The PDK used here is IHP SG13G2 with a modified .lib file: the timing, capacitance and power values were changed, while the .lef, .gds and wire RC files are unchanged. All results below are for the modified .lib, and differ from what the original PDK gives.

`config.mk`:
```
export PLATFORM = ihp-sg13g2
export DESIGN_NAME = rx_stm_descrambler
export DESIGN_NICKNAME = d
export VERILOG_FILES = /design/src/rtl/rx_stm_descrambler.sv
export SDC_FILE = /design/constraint.sdc
export NUM_CORES = 1
export LEC_CHECK = 0
export BUFFER_PORTS_ARGS = -buffer_cell sg13g2_buf_1
export CORE_UTILIZATION = 50
export CTS_CLUSTER_SIZE = 8
export DETAILED_ROUTE_END_ITERATION = 8
export LIB_FILES = /design/modified/sg13g2_stdcell_typ_1p20V_25C.lib
export PLACE_DENSITY = 0.69
export SLEW_MARGIN = 20
export SYNTH_ARGS = -nofsm -noshare
export SYNTH_HDL_FRONTEND = slang
export SYNTH_SLANG_ARGS = --single-unit
export TNS_END_PERCENT = 1
```
`constraint.sdc`:
```
create_clock -name clk155 -period 5.2 [get_ports clk155]
set_clock_uncertainty 0.15 [all_clocks]
set_input_delay 1.04 -clock clk155 [delete_from_list [all_inputs] [get_ports clk155]]
set_output_delay 1.04 -clock clk155 [all_outputs]
set_load 0.02 [all_outputs]
```
`src/rtl/rx_stm_descrambler.sv`:
```
// rx_stm_descrambler: STM-1 receive framer and frame-synchronous descrambler.
// Hunts for the A1A1A1A2A2A2 pattern in the serial bit stream and tracks frame
// position through HUNT/PRESYNC/SYNC. It removes the 1+x^6+x^7 scrambling
// sequence, which restarts at the first bit after the row-1 SOH of every
// frame, and reports out-of-frame and loss-of-frame status.
// All outputs are registered, one bit per clk155 cycle, with 1-cycle latency.
module rx_stm_descrambler #(
  parameter int          FRAME_BITS = 19440,
  parameter int          UNSCR_BITS = 72,
  parameter logic [47:0] ALIGN_PAT  = 48'hF6F6F6282828,
  parameter int          OOF_ERRS   = 4,
  parameter int          LOF_FRAMES = 24
) (
  input  logic clk155,
  input  logic rst,
  input  logic rx_sdi,
  output logic rx_sdo,
  output logic sof,
  output logic dse,
  output logic oof,
  output logic lof
);

  localparam int CNT_W = $clog2(FRAME_BITS);
  localparam int ERR_W = $clog2(OOF_ERRS + 1);
  localparam int LOF_W = $clog2(LOF_FRAMES + 1);

  // The frame bit on which the last A2 bit arrives, and the bit after it.
  localparam logic [CNT_W-1:0] CNT_CHECK   = CNT_W'(47);
  localparam logic [CNT_W-1:0] CNT_REALIGN = CNT_W'(48);
  localparam logic [CNT_W-1:0] CNT_LAST    = CNT_W'(FRAME_BITS - 1);
  localparam logic [CNT_W-1:0] CNT_UNSCR   = CNT_W'(UNSCR_BITS);
  localparam logic [ERR_W-1:0] ERR_LAST    = ERR_W'(OOF_ERRS - 1);
  localparam logic [LOF_W-1:0] LOF_LAST    = LOF_W'(LOF_FRAMES - 1);

  typedef enum logic [1:0] {
    HUNT    = 2'd0,
    PRESYNC = 2'd1,
    SYNC    = 2'd2
  } state_e;

  state_e           state_q,   state_d;
  logic [CNT_W-1:0] cnt_q,     cnt_d;
  logic [46:0]      sr_q,      sr_d;
  logic [6:0]       x_q,       x_d;
  logic [ERR_W-1:0] err_cnt_q, err_cnt_d;
  logic [LOF_W-1:0] lof_cnt_q, lof_cnt_d;
  logic             rx_sdo_q,  rx_sdo_d;
  logic             sof_q,     sof_d;
  logic             dse_q,     dse_d;
  logic             oof_q,     oof_d;
  logic             lof_q,     lof_d;

  logic match;
  logic at_check;
  logic at_wrap;
  logic desc_act;

  // The pattern compare includes the bit arriving now, so a match marks the
  // current bit as the last A2 bit.
  assign match    = ({sr_q, rx_sdi} == ALIGN_PAT);
  assign at_check = (cnt_q == CNT_CHECK);
  assign at_wrap  = (cnt_q == CNT_LAST);
  assign desc_act = (state_q != HUNT) && (cnt_q >= CNT_UNSCR);

  // Frame alignment FSM: bit counter, pattern history and framing-error count.
  always_comb begin
    // NOTE: every variable gets a default before any branch, so no path leaves
    // a value unassigned and no latch is inferred.
    state_d   = state_q;
    err_cnt_d = err_cnt_q;
    oof_d     = oof_q;
    cnt_d     = at_wrap ? '0 : cnt_q + CNT_W'(1);
    sr_d      = {sr_q[45:0], rx_sdi};

    case (state_q)
      HUNT: begin
        if (match) begin
          state_d = PRESYNC;
          cnt_d   = CNT_REALIGN;
        end
      end
      PRESYNC: begin
        if (at_check) begin
          if (match) begin
            state_d   = SYNC;
            oof_d     = 1'b0;
            err_cnt_d = '0;
          end else begin
            state_d = HUNT;
          end
        end
      end
      SYNC: begin
        // SYNC never realigns; only repeated misses at the expected position
        // drop it back to HUNT.
        if (at_check) begin
          if (match) begin
            err_cnt_d = '0;
          end else if (err_cnt_q == ERR_LAST) begin
            state_d   = HUNT;
            oof_d     = 1'b1;
            err_cnt_d = '0;
          end else begin
            err_cnt_d = err_cnt_q + ERR_W'(1);
          end
        end
      end
      default: state_d = HUNT;
    endcase
  end

  // Descrambler and frame markers for the bit being output next cycle.
  always_comb begin
    rx_sdo_d = rx_sdi;
    x_d      = 7'h7F;
    if (desc_act) begin
      rx_sdo_d = rx_sdi ^ x_q[6];
      x_d      = {x_q[5:0], x_q[6] ^ x_q[5]};
    end
    dse_d = desc_act;
    sof_d = (cnt_q == '0) && (state_q != HUNT);
  end

  // LOF integration: count consecutive frame periods whose OOF state argues
  // for toggling lof; any frame period that agrees with lof restarts the count.
  always_comb begin
    lof_d     = lof_q;
    lof_cnt_d = lof_cnt_q;
    if (at_wrap) begin
      if (oof_q != lof_q) begin
        if (lof_cnt_q == LOF_LAST) begin
          lof_d     = ~lof_q;
          lof_cnt_d = '0;
        end else begin
          lof_cnt_d = lof_cnt_q + LOF_W'(1);
        end
      end else begin
        lof_cnt_d = '0;
      end
    end
  end

  // State register with synchronous reset.
  always_ff @(posedge clk155) begin
    // NOTE: sequential state uses non-blocking assignments so every flop
    // samples the values from before this edge, independent of statement order.
    if (rst) begin
      state_q   <= HUNT;
      cnt_q     <= '0;
      // NOTE: the pattern history is reset too; otherwise stale bits could
      // complete a false match in the first 47 cycles after reset.
      sr_q      <= '0;
      x_q       <= 7'h7F;
      err_cnt_q <= '0;
      lof_cnt_q <= '0;
      rx_sdo_q  <= 1'b0;
      sof_q     <= 1'b0;
      dse_q     <= 1'b0;
      oof_q     <= 1'b1;
      lof_q     <= 1'b0;
    end else begin
      state_q   <= state_d;
      cnt_q     <= cnt_d;
      sr_q      <= sr_d;
      x_q       <= x_d;
      err_cnt_q <= err_cnt_d;
      lof_cnt_q <= lof_cnt_d;
      rx_sdo_q  <= rx_sdo_d;
      sof_q     <= sof_d;
      dse_q     <= dse_d;
      oof_q     <= oof_d;
      lof_q     <= lof_d;
    end
  end

  assign rx_sdo = rx_sdo_q;
  assign sof    = sof_q;
  assign dse    = dse_q;
  assign oof    = oof_q;
  assign lof    = lof_q;

endmodule

```
`ihp-sg13g2_excerpts/config.mk`:
```
# Excerpt of ihp-sg13g2/config.mk
# The design's config.mk overrides what is set with ?=.
export DONT_USE_CELLS += \
sg13g2_lgcp_1 \
sg13g2_sighold \
sg13g2_slgcp_1 \
sg13g2_dfrbp_2
export IO_PLACER_V ?= Metal2
export IO_PLACER_H ?= Metal3
export MIN_ROUTING_LAYER    ?= Metal2
export MAX_ROUTING_LAYER    ?= Metal5
```
`ihp-sg13g2_excerpts/tech.lef`:
```
# Excerpt of ihp-sg13g2/lef/sg13g2_tech.lef
LAYER Metal1
  TYPE ROUTING ;
  DIRECTION HORIZONTAL ;
  PITCH 0.42 ;
  WIDTH 0.16 ;
END Metal1
LAYER Metal2
  TYPE ROUTING ;
  DIRECTION VERTICAL ;
  PITCH 0.48 ;
  WIDTH 0.20 ;
END Metal2
LAYER Metal3
  TYPE ROUTING ;
  DIRECTION HORIZONTAL ;
  PITCH 0.42 ;
  WIDTH 0.20 ;
END Metal3
LAYER Metal4
  TYPE ROUTING ;
  DIRECTION VERTICAL ;
  PITCH 0.48 ;
  WIDTH 0.20 ;
END Metal4
LAYER Metal5
  TYPE ROUTING ;
  DIRECTION HORIZONTAL ;
  PITCH 0.42 ;
  WIDTH 0.20 ;
END Metal5
# Excerpt of ihp-sg13g2/lef/sg13g2_stdcell.lef
SITE CoreSite
  CLASS CORE ;
  SIZE 0.48 BY 3.78 ;
END CoreSite
```
`ihp-sg13g2_excerpts/setRC.tcl`:
```
# Excerpt of ihp-sg13g2/setRC.tcl
# Resistance in kohm and capacitance in pF, per um of wire. Final timing uses extracted values instead.
set_layer_rc -layer Metal2 -resistance 2.53519E-03 -capacitance 1.69121E-04
set_layer_rc -layer Metal3 -resistance 1.54329E-03 -capacitance 1.82832E-04
set_layer_rc -layer Metal4 -resistance 6.31424E-04 -capacitance 1.66454E-04
set_layer_rc -layer Metal5 -resistance 6.84051E-04 -capacitance 8.57431E-05
set_wire_rc -signal -resistance 2.07259E-03 -capacitance 1.73072E-04
set_wire_rc -clock -resistance 2.48603E-03 -capacitance 1.44812E-04
```
`ihp-sg13g2_excerpts/modified/cells.lib`:
```
/* modified .lib: these are not the original PDK's values */
/* An excerpt, not the whole library; the values are the modified ones that the flow read. It holds,
   for a selection of cell families, the type with the most total area after synthesis of run 1. It
   also covers part of the worst setup path after layout of run 1. Delay tables are given for some
   arcs of that path, cut to the rows and columns near its slews and loads. The other tables are
   samples, cut to their first index points. Other cells, attributes and tables are omitted. */
/* /design/modified/sg13g2_stdcell_typ_1p20V_25C.lib (modified) */
library (sg13g2_stdcell_typ_1p20V_25C) {
  delay_model : table_lookup;
  capacitive_load_unit (1,pf);
  leakage_power_unit : "1pW";
  time_unit : "1ns";
  voltage_unit : "1V";
  input_threshold_pct_fall : 50;
  input_threshold_pct_rise : 50;
  nom_voltage : 1.2;
  output_threshold_pct_fall : 50;
  output_threshold_pct_rise : 50;
  slew_lower_threshold_pct_fall : 20;
  slew_lower_threshold_pct_rise : 20;
  slew_upper_threshold_pct_fall : 80;
  slew_upper_threshold_pct_rise : 80;
  power_lut_template (POWER_7x7ds1) {
    variable_1 : input_transition_time;
    variable_2 : total_output_net_capacitance;
  }
  lu_table_template (TIMING_DELAY_7x7ds1) {
    variable_1 : input_net_transition;
    variable_2 : total_output_net_capacitance;
  }
  power_lut_template (passive_POWER_7x1ds1) {
    variable_1 : input_transition_time;
  }
  cell (sg13g2_a21oi_1) {
    area : 9.072;
    cell_leakage_power : 136.228;
    pin (Y) {
      direction : "output";
      function : "!((A1*A2)+B1)";
      timing () {
        related_pin : "A1";
        timing_sense : negative_unate;
        timing_type : combinational;
        cell_rise (TIMING_DELAY_7x7ds1) {
          index_1 ("0.0186, 0.0966, 0.174");
          index_2 ("0.001, 0.0234, 0.039");
          values ( \
            "0.0394046, 0.150111, 0.225738", \
            "0.0610242, 0.177376, 0.25336", \
            "0.0728587, 0.2003, 0.27725" \
          );
        }
      }
    }
    pin (A1) {
      direction : "input";
      capacitance : 0.00373726;
      rise_capacitance : 0.00370254;
      fall_capacitance : 0.00377198;
    }
    pin (A2) {
      direction : "input";
      capacitance : 0.00378137;
      rise_capacitance : 0.00383882;
      fall_capacitance : 0.00372392;
    }
    pin (B1) {
      direction : "input";
      capacitance : 0.00356908;
      rise_capacitance : 0.00365651;
      fall_capacitance : 0.00348166;
    }
  }
  cell (sg13g2_and4_1) {
    area : 14.5152;
    cell_leakage_power : 314.452;
    pin (X) {
      direction : "output";
      function : "(A*B*C*D)";
      timing () {
        related_pin : "A";
        timing_sense : positive_unate;
        timing_type : combinational;
        cell_rise (TIMING_DELAY_7x7ds1) {
          index_1 ("0.0186, 0.0966");
          index_2 ("0.001, 0.0234");
          values ( \
            "0.13654, 0.23598", \
            "0.172632, 0.272896" \
          );
        }
      }
    }
    pin (A) {
      direction : "input";
      capacitance : 0.00248826;
      rise_capacitance : 0.00247422;
      fall_capacitance : 0.0025023;
    }
    pin (B) {
      direction : "input";
      capacitance : 0.00262058;
      rise_capacitance : 0.00265677;
      fall_capacitance : 0.00258438;
    }
    pin (C) {
      direction : "input";
      capacitance : 0.00261575;
      rise_capacitance : 0.00266172;
      fall_capacitance : 0.00256978;
    }
    pin (D) {
      direction : "input";
      capacitance : 0.00262411;
      rise_capacitance : 0.00267999;
      fall_capacitance : 0.00256822;
    }
  }
  cell (sg13g2_buf_1) {
    area : 7.2576;
    cell_leakage_power : 167.682;
    pin (X) {
      direction : "output";
      function : "A";
      timing () {
        related_pin : "A";
        timing_sense : positive_unate;
        timing_type : combinational;
        cell_rise (TIMING_DELAY_7x7ds1) {
          index_1 ("0.0186, 0.0966, 0.174, 0.3294, 0.6408");
          index_2 ("0.001, 0.0234, 0.039, 0.0648");
          values ( \
            "0.0675932, 0.156828, 0.216092, 0.313914", \
            "0.112845, 0.20295, 0.26231, 0.359978", \
            "0.141152, 0.232259, 0.291506, 0.389339", \
            "0.180755, 0.275677, 0.334813, 0.432204", \
            "0.233996, 0.338651, 0.397279, 0.494546" \
          );
        }
      }
    }
    pin (A) {
      direction : "input";
      capacitance : 0.00325928;
      rise_capacitance : 0.00330153;
      fall_capacitance : 0.00321703;
    }
  }
  cell (sg13g2_dfrbpq_1) {
    area : 48.9888;
    cell_leakage_power : 740.248;
    pin (Q) {
      direction : "output";
      function : "IQ";
      timing () {
        related_pin : "CLK";
        timing_sense : non_unate;
        timing_type : rising_edge;
        cell_rise (TIMING_DELAY_7x7ds1) {
          index_1 ("0.0186, 0.0966");
          index_2 ("0.001, 0.0234, 0.039");
          values ( \
            "0.132865, 0.188323, 0.225141", \
            "0.164801, 0.220747, 0.257664" \
          );
        }
      }
    }
    pin (CLK) {
      direction : "input";
      capacitance : 0.00376676;
      rise_capacitance : 0.00403832;
      fall_capacitance : 0.00344995;
      internal_power () {
        rise_power (passive_POWER_7x1ds1) {
          index_1 ("0.0186, 0.0966, 0.174");
          values ( \
            "0.00762229, 0.00735574, 0.00737396" \
          );
        }
      }
    }
    pin (D) {
      direction : "input";
      capacitance : 0.00193068;
      rise_capacitance : 0.00191696;
      fall_capacitance : 0.00194442;
    }
    pin (RESET_B) {
      direction : "input";
      capacitance : 0.00691786;
      rise_capacitance : 0.00693136;
      fall_capacitance : 0.0069066;
    }
    ff (IQ,IQN) {
      clear : "RESET_B'";
      clocked_on : "CLK";
      next_state : "D";
    }
  }
  cell (sg13g2_inv_1) {
    area : 5.4432;
    cell_leakage_power : 107.105;
    pin (Y) {
      direction : "output";
      function : "!(A)";
      timing () {
        related_pin : "A";
        timing_sense : negative_unate;
        timing_type : combinational;
        cell_rise (TIMING_DELAY_7x7ds1) {
          index_1 ("0.0186, 0.0966, 0.174");
          index_2 ("0.001, 0.0234, 0.039");
          values ( \
            "0.0199478, 0.08235, 0.124293", \
            "0.0386384, 0.123558, 0.167172", \
            "0.0479755, 0.156199, 0.2049" \
          );
        }
      }
    }
    pin (A) {
      direction : "input";
      capacitance : 0.00298215;
      rise_capacitance : 0.00303597;
      fall_capacitance : 0.00292834;
    }
  }
  cell (sg13g2_mux2_1) {
    area : 18.144;
    cell_leakage_power : 406.459;
    pin (X) {
      direction : "output";
      function : "(!S*A0)+(S*A1)";
      timing () {
        related_pin : "A0";
        timing_sense : positive_unate;
        timing_type : combinational;
        cell_rise (TIMING_DELAY_7x7ds1) {
          index_1 ("0.0186, 0.0966");
          index_2 ("0.001, 0.0234");
          values ( \
            "0.0723191, 0.136964", \
            "0.104828, 0.169777" \
          );
        }
      }
    }
    pin (A0) {
      direction : "input";
      capacitance : 0.00289177;
      rise_capacitance : 0.00293593;
      fall_capacitance : 0.0028476;
    }
    pin (A1) {
      direction : "input";
      capacitance : 0.00299999;
      rise_capacitance : 0.00304398;
      fall_capacitance : 0.00295601;
    }
    pin (S) {
      direction : "input";
      capacitance : 0.00525232;
      rise_capacitance : 0.00530045;
      fall_capacitance : 0.00520419;
    }
  }
  cell (sg13g2_nand4_1) {
    area : 10.8864;
    cell_leakage_power : 119.959;
    pin (Y) {
      direction : "output";
      function : "!(A*B*C*D)";
      timing () {
        related_pin : "A";
        timing_sense : negative_unate;
        timing_type : combinational;
        cell_rise (TIMING_DELAY_7x7ds1) {
          index_1 ("0.0186, 0.0966, 0.174");
          index_2 ("0.001, 0.0234, 0.039");
          values ( \
            "0.0207133, 0.0689718, 0.101832", \
            "0.0399192, 0.101838, 0.13569", \
            "0.0494544, 0.128048, 0.165675" \
          );
        }
      }
    }
    pin (A) {
      direction : "input";
      capacitance : 0.00370363;
      rise_capacitance : 0.00374419;
      fall_capacitance : 0.00366306;
    }
    pin (B) {
      direction : "input";
      capacitance : 0.00388334;
      rise_capacitance : 0.004008;
      fall_capacitance : 0.00375866;
    }
    pin (C) {
      direction : "input";
      capacitance : 0.0039075;
      rise_capacitance : 0.00404856;
      fall_capacitance : 0.00376644;
    }
    pin (D) {
      direction : "input";
      capacitance : 0.00386915;
      rise_capacitance : 0.00402644;
      fall_capacitance : 0.00371187;
    }
  }
  cell (sg13g2_nor2_1) {
    area : 7.2576;
    pin (Y) {
      direction : "output";
      function : "!(A+B)";
      timing () {
        related_pin : "A";
        timing_sense : negative_unate;
        timing_type : combinational;
        cell_fall (TIMING_DELAY_7x7ds1) {
          index_1 ("0.0966, 0.174, 0.3294");
          index_2 ("0.001, 0.0234, 0.039");
          values ( \
            "0.0411494, 0.0985976, 0.128339", \
            "0.0532103, 0.126916, 0.161641", \
            "0.0693526, 0.16964, 0.213858" \
          );
        }
      }
    }
    pin (A) {
      direction : "input";
      capacitance : 0.00431777;
      rise_capacitance : 0.0042773;
      fall_capacitance : 0.00435824;
    }
    pin (B) {
      direction : "input";
      capacitance : 0.00414507;
      rise_capacitance : 0.00424973;
      fall_capacitance : 0.00404038;
    }
  }
  cell (sg13g2_nor2b_1) {
    area : 9.072;
    cell_leakage_power : 287.87;
    pin (Y) {
      direction : "output";
      function : "!(A+!B_N)";
      internal_power () {
        related_pin : "B_N";
        rise_power (POWER_7x7ds1) {
          index_1 ("0.0186, 0.0966, 0.174");
          index_2 ("0.001, 0.0234");
          values ( \
            "0.00427852, 0.00444254", \
            "0.00418083, 0.00439076", \
            "0.00414812, 0.00434095" \
          );
        }
      }
    }
    pin (A) {
      direction : "input";
      capacitance : 0.00415134;
      rise_capacitance : 0.00425628;
      fall_capacitance : 0.0040464;
    }
    pin (B_N) {
      direction : "input";
      capacitance : 0.00321762;
      rise_capacitance : 0.0032605;
      fall_capacitance : 0.00317475;
    }
  }
  cell (sg13g2_o21ai_1) {
    area : 9.072;
    cell_leakage_power : 170.964;
    pin (Y) {
      direction : "output";
      function : "!((A1+A2)*B1)";
      timing () {
        related_pin : "A1";
        timing_sense : negative_unate;
        timing_type : combinational;
        cell_rise (TIMING_DELAY_7x7ds1) {
          index_1 ("0.0186, 0.0966, 0.174");
          index_2 ("0.001, 0.0234, 0.039");
          values ( \
            "0.0795414, 0.266116, 0.393871", \
            "0.113464, 0.304678, 0.43277", \
            "0.135522, 0.33768, 0.466241" \
          );
        }
      }
    }
    pin (A1) {
      direction : "input";
      capacitance : 0.00441673;
      rise_capacitance : 0.00453808;
      fall_capacitance : 0.00429539;
    }
    pin (A2) {
      direction : "input";
      capacitance : 0.00437619;
      rise_capacitance : 0.00462108;
      fall_capacitance : 0.00413129;
    }
    pin (B1) {
      direction : "input";
      capacitance : 0.00420462;
      rise_capacitance : 0.0043225;
      fall_capacitance : 0.00408673;
    }
  }
  cell (sg13g2_or4_1) {
    area : 14.5152;
    cell_leakage_power : 189.887;
    pin (X) {
      direction : "output";
      function : "(A+B+C+D)";
      timing () {
        related_pin : "A";
        timing_sense : positive_unate;
        timing_type : combinational;
        cell_rise (TIMING_DELAY_7x7ds1) {
          index_1 ("0.0186, 0.0966");
          index_2 ("0.001, 0.0234, 0.039");
          values ( \
            "0.079709, 0.161885, 0.214024", \
            "0.130543, 0.212539, 0.264695" \
          );
        }
      }
    }
    pin (A) {
      direction : "input";
      capacitance : 0.00341596;
      rise_capacitance : 0.00343335;
      fall_capacitance : 0.00339858;
    }
    pin (B) {
      direction : "input";
      capacitance : 0.00329624;
      rise_capacitance : 0.00334257;
      fall_capacitance : 0.00324992;
    }
    pin (C) {
      direction : "input";
      capacitance : 0.00325299;
      rise_capacitance : 0.00332029;
      fall_capacitance : 0.00318571;
    }
    pin (D) {
      direction : "input";
      capacitance : 0.00314462;
      rise_capacitance : 0.00328227;
      fall_capacitance : 0.00300697;
    }
  }
  cell (sg13g2_tiehi) {
    area : 7.2576;
    cell_leakage_power : 79.5506;
    pin (L_HI) {
      direction : "output";
      function : "1";
    }
  }
  cell (sg13g2_xnor2_1) {
    area : 14.5152;
    cell_leakage_power : 434.33;
    pin (Y) {
      direction : "output";
      function : "!(A^B)";
      timing () {
        related_pin : "A";
        timing_sense : non_unate;
        timing_type : combinational;
        cell_rise (TIMING_DELAY_7x7ds1) {
          index_1 ("0.0186, 0.0966, 0.174");
          index_2 ("0.001, 0.0234, 0.039");
          values ( \
            "0.0451488, 0.154724, 0.229368", \
            "0.0680084, 0.181424, 0.25637", \
            "0.0822092, 0.204485, 0.280078" \
          );
        }
      }
      internal_power () {
        related_pin : "B";
        rise_power (POWER_7x7ds1) {
          index_1 ("0.0186, 0.0966, 0.174");
          index_2 ("0.001, 0.0234, 0.039");
          values ( \
            "0.00954559, 0.00950592, 0.00928936", \
            "0.00914096, 0.00933014, 0.00928417", \
            "0.00914766, 0.00934687, 0.00928088" \
          );
        }
      }
    }
    pin (A) {
      direction : "input";
      capacitance : 0.00837647;
      rise_capacitance : 0.00842592;
      fall_capacitance : 0.00832701;
    }
    pin (B) {
      direction : "input";
      capacitance : 0.00758158;
      rise_capacitance : 0.00761332;
      fall_capacitance : 0.00754984;
    }
  }
}
```
The following results are with the modified .lib, not the original.
### Cells and area after synthesis of run 1, for the excerpt's cell types

Instances and area
* dfrbpq_1: count 84, area of all instances 4115.1 um^2
* nor2b_1: count 51, area of all instances 462.7 um^2
* xnor2_1: count 10, area of all instances 145.2 um^2
* nand4_1: count 12, area of all instances 130.6 um^2
* or4_1: count 8, area of all instances 116.1 um^2
* nor2_1: count 14, area of all instances 101.6 um^2
* a21oi_1: count 11, area of all instances 99.8 um^2
* o21ai_1: count 11, area of all instances 99.8 um^2
* buf_1: count 9, area of all instances 65.3 um^2
* and4_1: count 4, area of all instances 58.1 um^2
* inv_1: count 10, area of all instances 54.4 um^2
* mux2_1: count 2, area of all instances 36.3 um^2
* tiehi: count 1, area of all instances 7.3 um^2
* other types (15): count 82, area of all instances 834.6 um^2
* total: count 309, area of all instances 6326.8 um^2

### Worst setup path after layout of run 1, arc by arc

Loads are pin plus wire capacitance. Wire resistance can move a delay away from a plain table lookup.

* kind: input -> register
* input arrival: 1.0400 ns

Arcs
* buf_1: pins A -> X, edges rise -> rise, wire delay to the input 0.0000 ns, slew at the input 0.0001 ns, output load 0.0075 pF, cell delay 0.0828 ns, arrival at the output 1.1229 ns
* buf_1: pins A -> X, edges rise -> rise, wire delay to the input 0.0000 ns, slew at the input 0.0528 ns, output load 0.0439 pF, cell delay 0.2542 ns, arrival at the output 1.3771 ns
* buf_1: pins A -> X, edges rise -> rise, wire delay to the input 0.0005 ns, slew at the input 0.2496 ns, output load 0.0304 pF, cell delay 0.2796 ns, arrival at the output 1.6571 ns
* buf_1: pins A -> X, edges rise -> rise, wire delay to the input 0.0003 ns, slew at the input 0.1775 ns, output load 0.0294 pF, cell delay 0.2559 ns, arrival at the output 1.9133 ns
* buf_1: pins A -> X, edges rise -> rise, wire delay to the input 0.0002 ns, slew at the input 0.1717 ns, output load 0.0342 pF, cell delay 0.2725 ns, arrival at the output 2.1861 ns
* buf_1: pins A -> X, edges rise -> rise, wire delay to the input 0.0002 ns, slew at the input 0.1979 ns, output load 0.0412 pF, cell delay 0.3061 ns, arrival at the output 2.4923 ns
* nor2_1: pins A -> Y, edges rise -> fall, wire delay to the input 0.0009 ns, slew at the input 0.2361 ns, output load 0.0023 pF, cell delay 0.0645 ns, arrival at the output 2.5578 ns

* data arrival time: 2.5578 ns
* data required time: 5.5162 ns
* path slack: 2.9584 ns

The following results are with the modified .lib, not the original.
==> impl_metrics.csv, run 1 <==
group,metric,value,unit
run_status,status,"finished with violations",
run_status,violations,"max-fanout violations",
final_layout,syn_to_final_growth,18.3,%
worst_setup_path,arrival,2.56,ns
worst_setup_path,reg2reg_to,"cnt_q[8]$_SDFF_PP0_",
sta,rsz0062_at_grt,"no",
drt,drc_errors,0,
worst_setup_path,worstSetupPathType,"in -> reg",
worst_setup_path,worst-path-buf-inv,6,
sta,fmax,446,MHz
worst_setup_path,crit_family,"buffers and inverters",
final_layout,multi_input_area,0.00206,sq mm
synth,yosys_warnings,1,
drt,wl_metal4,109,microns
synth,synthDistinctLibCells,28,
clock_tree,insertion_delay,0.57,ns
final_layout,seq_area,0.00412,sq mm
sta,drv_slew,0,
final_layout,diodes,0,
synth,yosysTopAreaCell,"dfrbpq_1",
floorplanning,die_area,0.0218,sq mm
global_routing,grt_max_degree,17,
drt,via_count,2276,
floorplanning,rows,29,
power_and_ir_drop,p_leak,469,nW
final_layout,final_core_util,0.611,
sta,min_period,2.24,ns
clock_tree,clkSinkCount,84,
power_and_ir_drop,ir_drop,2.43,mV
floorplanning,n_tap_cell,0,
clock_tree,numCtsBuffers,17,
floorplanning,ios,8,
worst_hold_path,min_from,"sr_q[0]$_SDFF_PP0_",
synth,syn_avg_cell_area,20.5,sq um
worst_setup_path,worstPathMaxFanout,8,
worst_setup_path,crit_chain,"buf_1 -> buf_1 -> buf_1 -> buf_1 -> buf_1 -> buf_1 -> nor2_1",
final_layout,drive_above_1_share,0.0698,
floorplanning,die_w,147,microns
clock_tree,cts_tree,"done",
worst_setup_path,slowest_stage,"buf_1",
clock_tree,h-tree-depth,4,
placement,dpl.hpwl,6510,microns
global_routing,grt_antenna_before_repair,0,
placement,port_buffers,7,
worst_setup_path,critPathLaunchType,"input port",
worst_setup_path,r2r_slack,3.35,ns
placement,dpl.cell_count,401,
sta,hold_violations,0,
floorplanning,initial_utilization,0.516,
sta,drv_fanout,1,
sta,final.period_utilization,0.431,
worst_setup_path,required,5.52,ns
synth,yosysTopAreaCellShare,0.650,
sta,setup_violations,0,
floorplanning,die_h,147,microns
sta,slew_headroom,0.830,
job,maxCapViolCount,0,
clock_tree,clockBufferDepth,2,
synth,ys_seq_elements,84,
sta,tightest_slew,0.426,ns
drt,post_drt_via_cell_ratio,5.29,
drt,drt_pass1_iterations,4,
clock_tree,postCtsSetupBuffers,0,
sta,setup-tns-final,0,ns
worst_setup_path,crit_top_cell,"buf_1",
drt,metal3_length,3780,microns
placement,gp_congestion,0.459,
worst_hold_path,holdPathStages,1,
final_layout,layoutNonFillerInstCount,430,
clock_tree,holdBufCountCts,0,
worst_setup_path,endpoint_kind,"flip-flop",
final_layout,fillCellCount,630,
drt,totalWireLength,8660,microns
clock_tree,cts_resized,0,
placement,dp_slack,2.38,ns
drt,drtIter0Drc,134,
global_routing,grt_pass1_wl,14400,microns
sta,layout_setup_ws,2.96,ns
drt,drtAntennaViolNets,0,
global_routing,grtUsageTotal,0.0604,
synth,synthCells,309,
global_routing,overflow,0,
floorplanning,coreArea,0.0123,sq mm
worst_hold_path,min_to,"sr_q[1]$_SDFF_PP0_",
clock_tree,cts-root-buf,"buf_4",
power_and_ir_drop,power,0.00111,W
synth,synth-seq-area-share,0.650,
drt,wire_per_inst,20.1,microns
power_and_ir_drop,power_density,149,mW/mm^2
global_routing,grt_pass1_vias,2375,
worst_hold_path,holdCritPathClass,"reg -> reg",
synth,yosys-top-cells-area,"dfrbpq_1 65%, nor2b_1 7.3%, xnor2_1 2.3%, nand4_1 2.1%, nor4_1 1.9%",
worst_setup_path,critPathMaxStageDelay,0.31,ns
drt,drt-metal2-wl,4770,microns
synth,synth.cell_area,0.00633,sq mm
worst_setup_path,worstReg2RegStart,"sr_q[22]$_SDFF_PP0_",
clock_tree,clk_pin_slew,0.06,ns
worst_setup_path,reg2reg_depth,6,
final_layout,nets,423,
through the flow:
stage	hold WS (ns)	instance area, sq um
detailed placement	0.0721	6990
floorplan	0.0673	6930
finish	0.0867	7490
CTS	0.0853	7490
global placement	0.0722	6990
global route	0.0900	7490
worst max-delay path by stage:
stage                                      end  depth (start not counted)  slack [ns]    from
after detailed placement     rx_sdo$_SDFF_PP0_                          7        2.38     rst
after floorplan           cnt_q[11]$_SDFF_PP0_                          7        2.78  rx_sdi
final                        rx_sdo$_SDFF_PP0_                          7        2.96     rst
after CTS                    rx_sdo$_SDFF_PP0_                          7        2.95     rst
after global routing        sr_q[7]$_SDFF_PP0_                          7        2.81     rst
after global placement       rx_sdo$_SDFF_PP0_                          7        2.44     rst
layer usage:
| layer | track usage | vias up | share of wire |
|---|---|---|---|
| Metal1 | - | 1273 | - |
| Metal2 | 0.155 | 982 | 0.55 |
| Metal3 | 0.0940 | 21 | 0.44 |
| Metal4 | 0 | 0 | 0.013 |
| Metal5 | 0 | - | 0 |
kinds of logic (layout without fill, tap and decap cells):
family | count (synthesis) | after routing | share of synthesized area
XOR/XNOR | 18 | 18 | 0.0413
buffers and inverters | 21 | 59 | 0.0227
multiplexers | 2 | 2 | 0.00574
AO/OA/AOI/OAI | 26 | 26 | 0.0399
other | 1 | 84 | 0.00115
flip-flops | 84 | 84 | 0.650
AND/OR/NAND/NOR | 157 | 157 | 0.239
worst reg2reg max path, delay by kind of cell, from the launching register on:
| family | cells | stage delay, ns |
|---|---|---|
| flops | 1 | 0.17 |
| buf+inv | 1 | 0.38 |
| compound gates | 1 | 0.39 |
| simple gates | 4 | 0.67 |
registers in the layout, indices dropped and copies added, names as in the netlist:
register	count
cnt_q	15
dse	1
err_cnt_q	3
lof	1
lof_cnt_q	5
oof	1
rx_sdo	1
sof	1
sr_q	47
state_q	2
x_q	7
report_power, final:
part / total [W] / switching (W) / internal (W)
sequential: 0.000598 / 0.00000327 / 0.000595
combinational: 0.0000240 / 0.0000192 / 0.00000482
clock: 0.000489 / 0.000210 / 0.000279
cell type report:
class	count	area share
clock buffers	29	0.0669
tie cells	84	0.0814
inverters	10	0.00727
repair buffers	20	0.0194
multi-input cells	203	0.275
flip-flops and latches	84	0.550
layout by cell type (no fill, tap or decap), types with 2 or more instances in the layout:
| cell | n |
|---|---|
| dfrbpq_1 | 84 |
| tiehi | 84 |
| nor2b_1 | 51 |
| buf_1 | 20 |
| nand2_1 | 16 |
| buf_8 | 16 |
| nor2_1 | 14 |
| nand4_1 | 12 |
| buf_2 | 12 |
| nor4_1 | 11 |
| o21ai_1 | 11 |
| a21oi_1 | 11 |
| inv_1 | 10 |
| xnor2_1 | 10 |
| nor3_1 | 9 |
| or2_1 | 8 |
| or4_1 | 8 |
| nand3_1 | 8 |
| xor2_1 | 8 |
| and2_1 | 5 |
| nand2b_1 | 4 |
| and4_1 | 4 |
| or3_1 | 3 |
| a21o_1 | 3 |
| and3_1 | 3 |
| mux2_1 | 2 |
cell usage after synthesis:
cell	count
a221oi_1	1
mux2_1	2
and2_1	5
tiehi	1
buf_1	9
buf_4	1
a21oi_1	11
nor2b_1	51
nor4_1	11
nor2_1	14
or3_1	3
or4_1	8
and4_1	4
buf_2	1
o21ai_1	11
a21o_1	3
nand2b_1	4
or2_1	8
nand3_1	8
inv_1	10
nand2_1	16
and3_1	3
nor4_2	1
nand4_1	12
xnor2_1	10
dfrbpq_1	84
xor2_1	8
nor3_1	9
(Power assumes the default switching activity.)
==> run 2, diff against run 1 <==
- PLACE_DENSITY: 0.69 -> 0.72
- clock period: 5.2 -> 1.8 ns (I/O delays scaled with it)
The following results are with the modified .lib, not the original.
==> run 2 against run 1 <==
Net effect: the run still ends with max-fanout violations unresolved; power grew to 2.9 times the previous value; combinational power rose to 3.0 times the previous value; non-clock buffer count increased by 5; count of clock-buffer cells in the layout stayed put; die area unchanged; highest routed layer unchanged; hold slack lost 0.029 ns; via count stayed put; clock power grew to 2.9 times the previous value; critical endpoint is now cnt_q[11]$_SDFF_PP0_; wire length fell by 2.6%; largest cell class unchanged; worst setup slack worse by 2.8 ns; first-iteration DRC count is 25% lower.
==> impl_metrics.csv, run 2 (synthesized netlist as in run 1, its figures left out) <==
group,metric,value,unit
global_routing,grt_pass1_vias,2361,
run_status,status,"finished with violations",
power_and_ir_drop,swShare,0.207,
final_layout,multi_input_area,0.00206,sq mm
drt,drtIter0Drc,101,
power_and_ir_drop,power_density,425,mW/mm^2
sta,setup-tns-final,0,ns
placement,port_buffers,7,
global_routing,overflow,0,
floorplanning,n_tap_cell,0,
final_layout,top_register,"sr_q",
final_layout,largest_reg_flops,47,
final_layout,final_core_util,0.615,
sta,drv_fanout,1,
sta,min_period,1.68,ns
job,maxCapViolCount,0,
floorplanning,coreArea,0.0123,sq mm
global_routing,grt_pass1_wl,14400,microns
floorplanning,die_area,0.0218,sq mm
worst_hold_path,min_from,"rst",
drt,drtAntennaViolNets,0,
final_layout,seq_area,0.00412,sq mm
worst_setup_path,worstPathMaxFanout,8,
final_layout,diodes,0,
drt,post_drt_via_cell_ratio,5.23,
placement,gp_congestion,0.446,
power_and_ir_drop,power.switching,0.000665,W
drt,drt-metal2-wl,4630,microns
final_layout,final_cell_mix,"84 x dfrbpq_1, 84 x tiehi, 51 x nor2b_1",
clock_tree,insertion_delay,0.55,ns
drt,via_count,2276,
global_routing,grt_max_degree,17,
clock_tree,clockBufferDepth,2,
sta,hold_violations,0,
worst_setup_path,reg2reg_depth,6,
floorplanning,die_h,147,microns
final_layout,fillCellCount,628,
drt,totalWireLength,8430,microns
clock_tree,cts-root-buf,"buf_4",
power_and_ir_drop,ir_drop,3.91,mV
sta,setup_violations,0,
sta,rsz0062_at_grt,"no",
power_and_ir_drop,p_leak,467,nW
sta,final.period_utilization,0.933,
worst_hold_path,holdCritPathClass,"in -> reg",
floorplanning,initial_utilization,0.516,
power_and_ir_drop,clkPwrFrac,0.438,
floorplanning,ios,8,
worst_hold_path,holdPathStages,3,
final_layout,reg.largest.list,"sr_q (47), cnt_q (15), x_q (7)",
drt,drt_pass1_iterations,4,
worst_setup_path,worstSetupPathType,"in -> reg",
drt,metal3_length,3740,microns
run_status,violations,"max-fanout violations",
floorplanning,rows,29,
clock_tree,clk_pin_slew,0.06,ns
worst_setup_path,endpoint_kind,"flip-flop",
drt,wire_per_inst,19.4,microns
sta,fmax,595,MHz
power_and_ir_drop,pwr-share-seq,0.540,
clock_tree,cts_tree,"done",
clock_tree,clkSinkCount,84,
placement,dpl.hpwl,6290,microns
floorplanning,die_w,147,microns
worst_setup_path,crit_start,"rx_sdi",
drt,wl_metal4,68,microns
sta,slew_headroom,0.866,
final_layout,drive_above_1_share,0.0736,
power_and_ir_drop,internal-power,0.00254,W
clock_tree,h-tree-depth,4,
worst_setup_path,worstReg2RegStart,"sr_q[26]$_SDFF_PP0_",
drt,drc_errors,0,
power_and_ir_drop,power_frac_comb,0.022,
final_layout,nets,428,
final_layout,syn_to_final_growth,19.2,%
placement,dpl.cell_count,406,
global_routing,grtUsageTotal,0.0590,
worst_setup_path,arrival,1.98,ns
sta,drv_slew,0,
global_routing,grt_antenna_before_repair,0,
worst_setup_path,required,2.10,ns
worst_setup_path,critPathLaunchType,"input port",
clock_tree,numCtsBuffers,17,
final_layout,layoutNonFillerInstCount,435,
sta,tightest_slew,0.335,ns
[run 2: metrics by stage]
step,hold WS (ns),total power [W],setup slack (ns),cell area [sq um]
after global placement,0.0706,0.00183,0.0427,7030
after floorplan,0.0673,0.00181,0.0624,6930
after global routing,0.0748,0.00332,0.0645,7540
final,0.0574,0.00320,0.120,7540
after CTS,0.0562,0.00324,0.0702,7550
after detailed placement,0.0728,0.00183,0.0173,7030
[run 2: routing by layer]
metal / up-vias / track usage / part of all wire
Metal1: 1286 / - / -
Metal2: 974 / 0.148 / 0.55
Metal3: 16 / 0.0938 / 0.44
Metal4: 0 / 0 / 0.0081
Metal5: - / 0 / 0
[run 2: timing repair]
item                                   CTS  global route
gates resized for setup                  0             0
endpoints found under the hold margin    1             0
hold buffers                             1             0
setup buffers                            0             0
setup endpoints to repair                0            13
[run 2: area by class of cell]
type | count | area share
Clock buffer | 29 | 0.0664
Inverter | 10 | 0.00722
Multi-Input combinational cell | 203 | 0.273
Sequential cell | 84 | 0.546
Tie cell | 84 | 0.0808
Timing Repair Buffer | 25 | 0.0265
[run 2: final timing paths]
path | endpoint | slack [ns]
setup / recovery | cnt_q[11]$_SDFF_PP0_ | 0.12
hold / removal | x_q[0]$_SDFF_PP1_ | 0.06
setup reg to reg | cnt_q[11]$_SDFF_PP0_ | 0.20
hold reg to reg | sr_q[41]$_SDFF_PP0_ | 0.09
[run 2: power groups by stage]
| stage | clock network (W) | registers (W) | logic [W] |
|---|---|---|---|
| 3_5_place_dp | 0 | 0.00176 | 0.0000679 |
| 6_report | 0.00140 | 0.00173 | 0.0000714 |
| 5_1_grt | 0.00151 | 0.00173 | 0.0000816 |
| 3_3_place_gp | 0 | 0.00176 | 0.0000674 |
| 4_1_cts | 0.00144 | 0.00173 | 0.0000695 |
| 2_1_floorplan | 0 | 0.00176 | 0.0000541 |
[run 2: worst max-delay path: stages]
cell,delay (ns)
dlygate4sd3_1,0.52
or4_1,0.25
nor4_1,0.14
nand3_1,0.11
o21ai_1,0.27
buf_4,0.29
nor3_1,0.06
==> run 3, diff against run 2 <==
- ABC_AREA: unset -> 1
The following results are with the modified .lib, not the original.
==> run 3 against run 2 <==
Net effect: the run still ends with max-fanout violations unresolved; first-iteration DRC count rose by 15%; die area rose by 0.58%; maximum frequency rose by 13%; combinational power fell by 3.1%; synthesized cell count rose by 16%; global-route usage fell by 0.41 points; register-to-register slack improved by 0.35 ns; clock power barely moved; count of clock-buffer cells in the layout did not move; wire length fell by 6.5%; largest power group unchanged; highest routed layer unchanged.
==> impl_metrics.csv, run 3 <==
group,metric,value,unit
synth,synth_commonest_cells,"84 x dfrbpq_1, 54 x nand2_1, 51 x nor2b_1, 48 x nor2_1, 31 x inv_1",
final_layout,final_cell_mix,"84 x dfrbpq_1, 84 x tiehi, 54 x nand2_1",
worst_setup_path,critPathLaunchType,"flip-flop",
clock_tree,clockBufferDepth,2,
synth,synth_ff_type,"dfrbpq_1",
sta,fmax,674,MHz
clock_tree,h-tree-depth,4,
worst_setup_path,required,1.29,ns
run_status,status,"finished with violations",
drt,drc_errors,0,
floorplanning,die_w,148,microns
synth,synthDistinctLibCells,26,
drt,drtAntennaViolNets,0,
final_layout,syn_to_final_growth,18.9,%
worst_setup_path,endpoint_kind,"primary output",
clock_tree,numCtsBuffers,17,
final_layout,largest_reg_flops,47,
sta,rsz0062_at_grt,"no",
power_and_ir_drop,ir_drop,7.91,mV
floorplanning,ios,8,
placement,dpl.hpwl,5840,microns
drt,post_drt_via_cell_ratio,4.76,
worst_setup_path,r2r_slack,0.55,ns
worst_setup_path,worstPathMaxFanout,4,
floorplanning,coreArea,0.0123,sq mm
clock_tree,postCtsSetupBuffers,0,
worst_setup_path,critPathMaxStageDelay,0.21,ns
clock_tree,clkSinkCount,84,
drt,totalWireLength,7880,microns
sta,slew_headroom,0.860,
sta,final.period_utilization,0.825,
synth,synth-seq-area-share,0.645,
sta,tightest_slew,0.352,ns
floorplanning,rows,29,
clock_tree,insertion_delay,0.57,ns
global_routing,grt_pass1_vias,2358,
clock_tree,cts_resized,0,
synth,yosysMostFrequentCell,"dfrbpq_1",
worst_hold_path,holdCritPathClass,"reg -> reg",
drt,via_count,2290,
synth,synthCells,357,
sta,hold_ws,0.0778,ns
drt,metal3_length,3330,microns
global_routing,grt_antenna_before_repair,0,
synth,synth.cell_area,0.00638,sq mm
worst_setup_path,arrival,0.97,ns
clock_tree,holdBufCountCts,2,
sta,min_period,1.48,ns
global_routing,grtUsageTotal,0.0549,
worst_setup_path,crit_family,"flip-flops",
sta,hold_violations,0,
final_layout,reg.largest.list,"sr_q (47), cnt_q (15), x_q (7)",
drt,drtIter0Drc,116,
final_layout,layoutNonFillerInstCount,481,
final_layout,nets,474,
synth,yosys_warnings,1,
global_routing,overflow,0,
sta,setup-tns-final,0,ns
clock_tree,clk_pin_slew,0.06,ns
synth,yosys-top-cells-area,"dfrbpq_1 65%, nor2b_1 7.3%, nand2_1 6.1%, nor2_1 5.5%, inv_1 2.6%",
placement,port_buffers,7,
sta,setup_violations,0,
power_and_ir_drop,power,0.00322,W
global_routing,grt_max_degree,17,
final_layout,top_register,"sr_q",
power_and_ir_drop,power_density,424,mW/mm^2
drt,wire_per_inst,16.4,microns
final_layout,fillCellCount,626,
power_and_ir_drop,p_leak,471,nW
job,maxCapViolCount,0,
floorplanning,die_area,0.0219,sq mm
synth,syn_avg_cell_area,17.9,sq um
synth,yosysTopAreaCell,"dfrbpq_1",
worst_setup_path,crit_chain,"buf_1",
floorplanning,initial_utilization,0.518,
drt,drt_pass1_iterations,4,
worst_setup_path,slowest_stage,"dfrbpq_1",
floorplanning,die_h,148,microns
clock_tree,cts-root-buf,"buf_4",
worst_setup_path,worst-path-buf-inv,1,
final_layout,diodes,0,
drt,wl_metal4,70,microns
placement,dpl.cell_count,450,
synth,ys_seq_elements,84,
drt,top_signal_layer_used,"Metal4",
sta,drv_fanout,1,
global_routing,grt_pass1_wl,13200,microns
sta,drv_slew,0,
drt,drt-metal2-wl,4480,microns
worst_setup_path,worstSetupPathType,"reg -> out",
clock_tree,cts_tree,"done",
final_layout,drive_above_1_share,0.0915,
run_status,violations,"max-fanout violations",
floorplanning,n_tap_cell,0,
placement,gp_congestion,0.445,
synth,yosysTopAreaCellShare,0.645,
==> run 3: cell types whose count changed in the layout (fill, tap and decap cells not counted), moves of 10 or more <==
cell,previous run,this run
nand3_1,8,18
o21ai_1,11,1
nand2_1,16,54
nor4_1,11,1
nor2_1,14,48
nand4_1,12,2
inv_1,10,31
==> run 3: worst paths after layout <==
check,startpoint,endpoint,depth (start not counted)
max,oof$_SDFFE_PP1P_,oof,1
min,x_q[3]$_SDFF_PP1_,x_q[4]$_SDFF_PP1_,1
max reg2reg,cnt_q[2]$_SDFF_PP0_,cnt_q[13]$_SDFF_PP0_,10
min reg2reg,x_q[3]$_SDFF_PP1_,x_q[4]$_SDFF_PP1_,1
==> run 3: logic make-up after synthesis <==
family | after synthesis | share of synthesized area
simple gates | 212 | 0.281
flops | 84 | 0.645
buf+inv | 41 | 0.0384
compound gates | 15 | 0.0250
xor+xnor | 4 | 0.00911
other cells | 1 | 0.00114
==> run 3: per-stage QoR <==
step	utilization	setup WS [ns]	instance area, sq um
floorplan	-	0.575	6980
global placement	0.573	0.351	7050
detailed placement	0.573	0.334	7050
CTS	0.616	0.289	7580
global route	0.616	0.244	7580
finish	0.616	0.316	7580
==> run 3: metal layers <==
layer   vias to the layer above  track usage
Metal5                        -            0
Metal2                      943        0.138
Metal3                       14       0.0871
Metal1                     1333            -
Metal4                        0            0
==> run 3: layout make-up <==
class                   count  area, sq um  area share
inverters                  34          191      0.0251
flip-flops and latches     84         4120       0.543
multi-input cells         231         2010       0.265
repair buffers             19          158      0.0208
clock buffers              29          501      0.0660
tie cells                  84          610      0.0804
==> run 3: report_power, final <==
part | total, W | switching [W] | internal (W)
sequential | 0.00172 | 0.00000547 | 0.00172
clock | 0.00143 | 0.000618 | 0.000806
combinational | 0.0000692 | 0.0000564 | 0.0000127
total | 0.00322 | 0.000680 | 0.00254
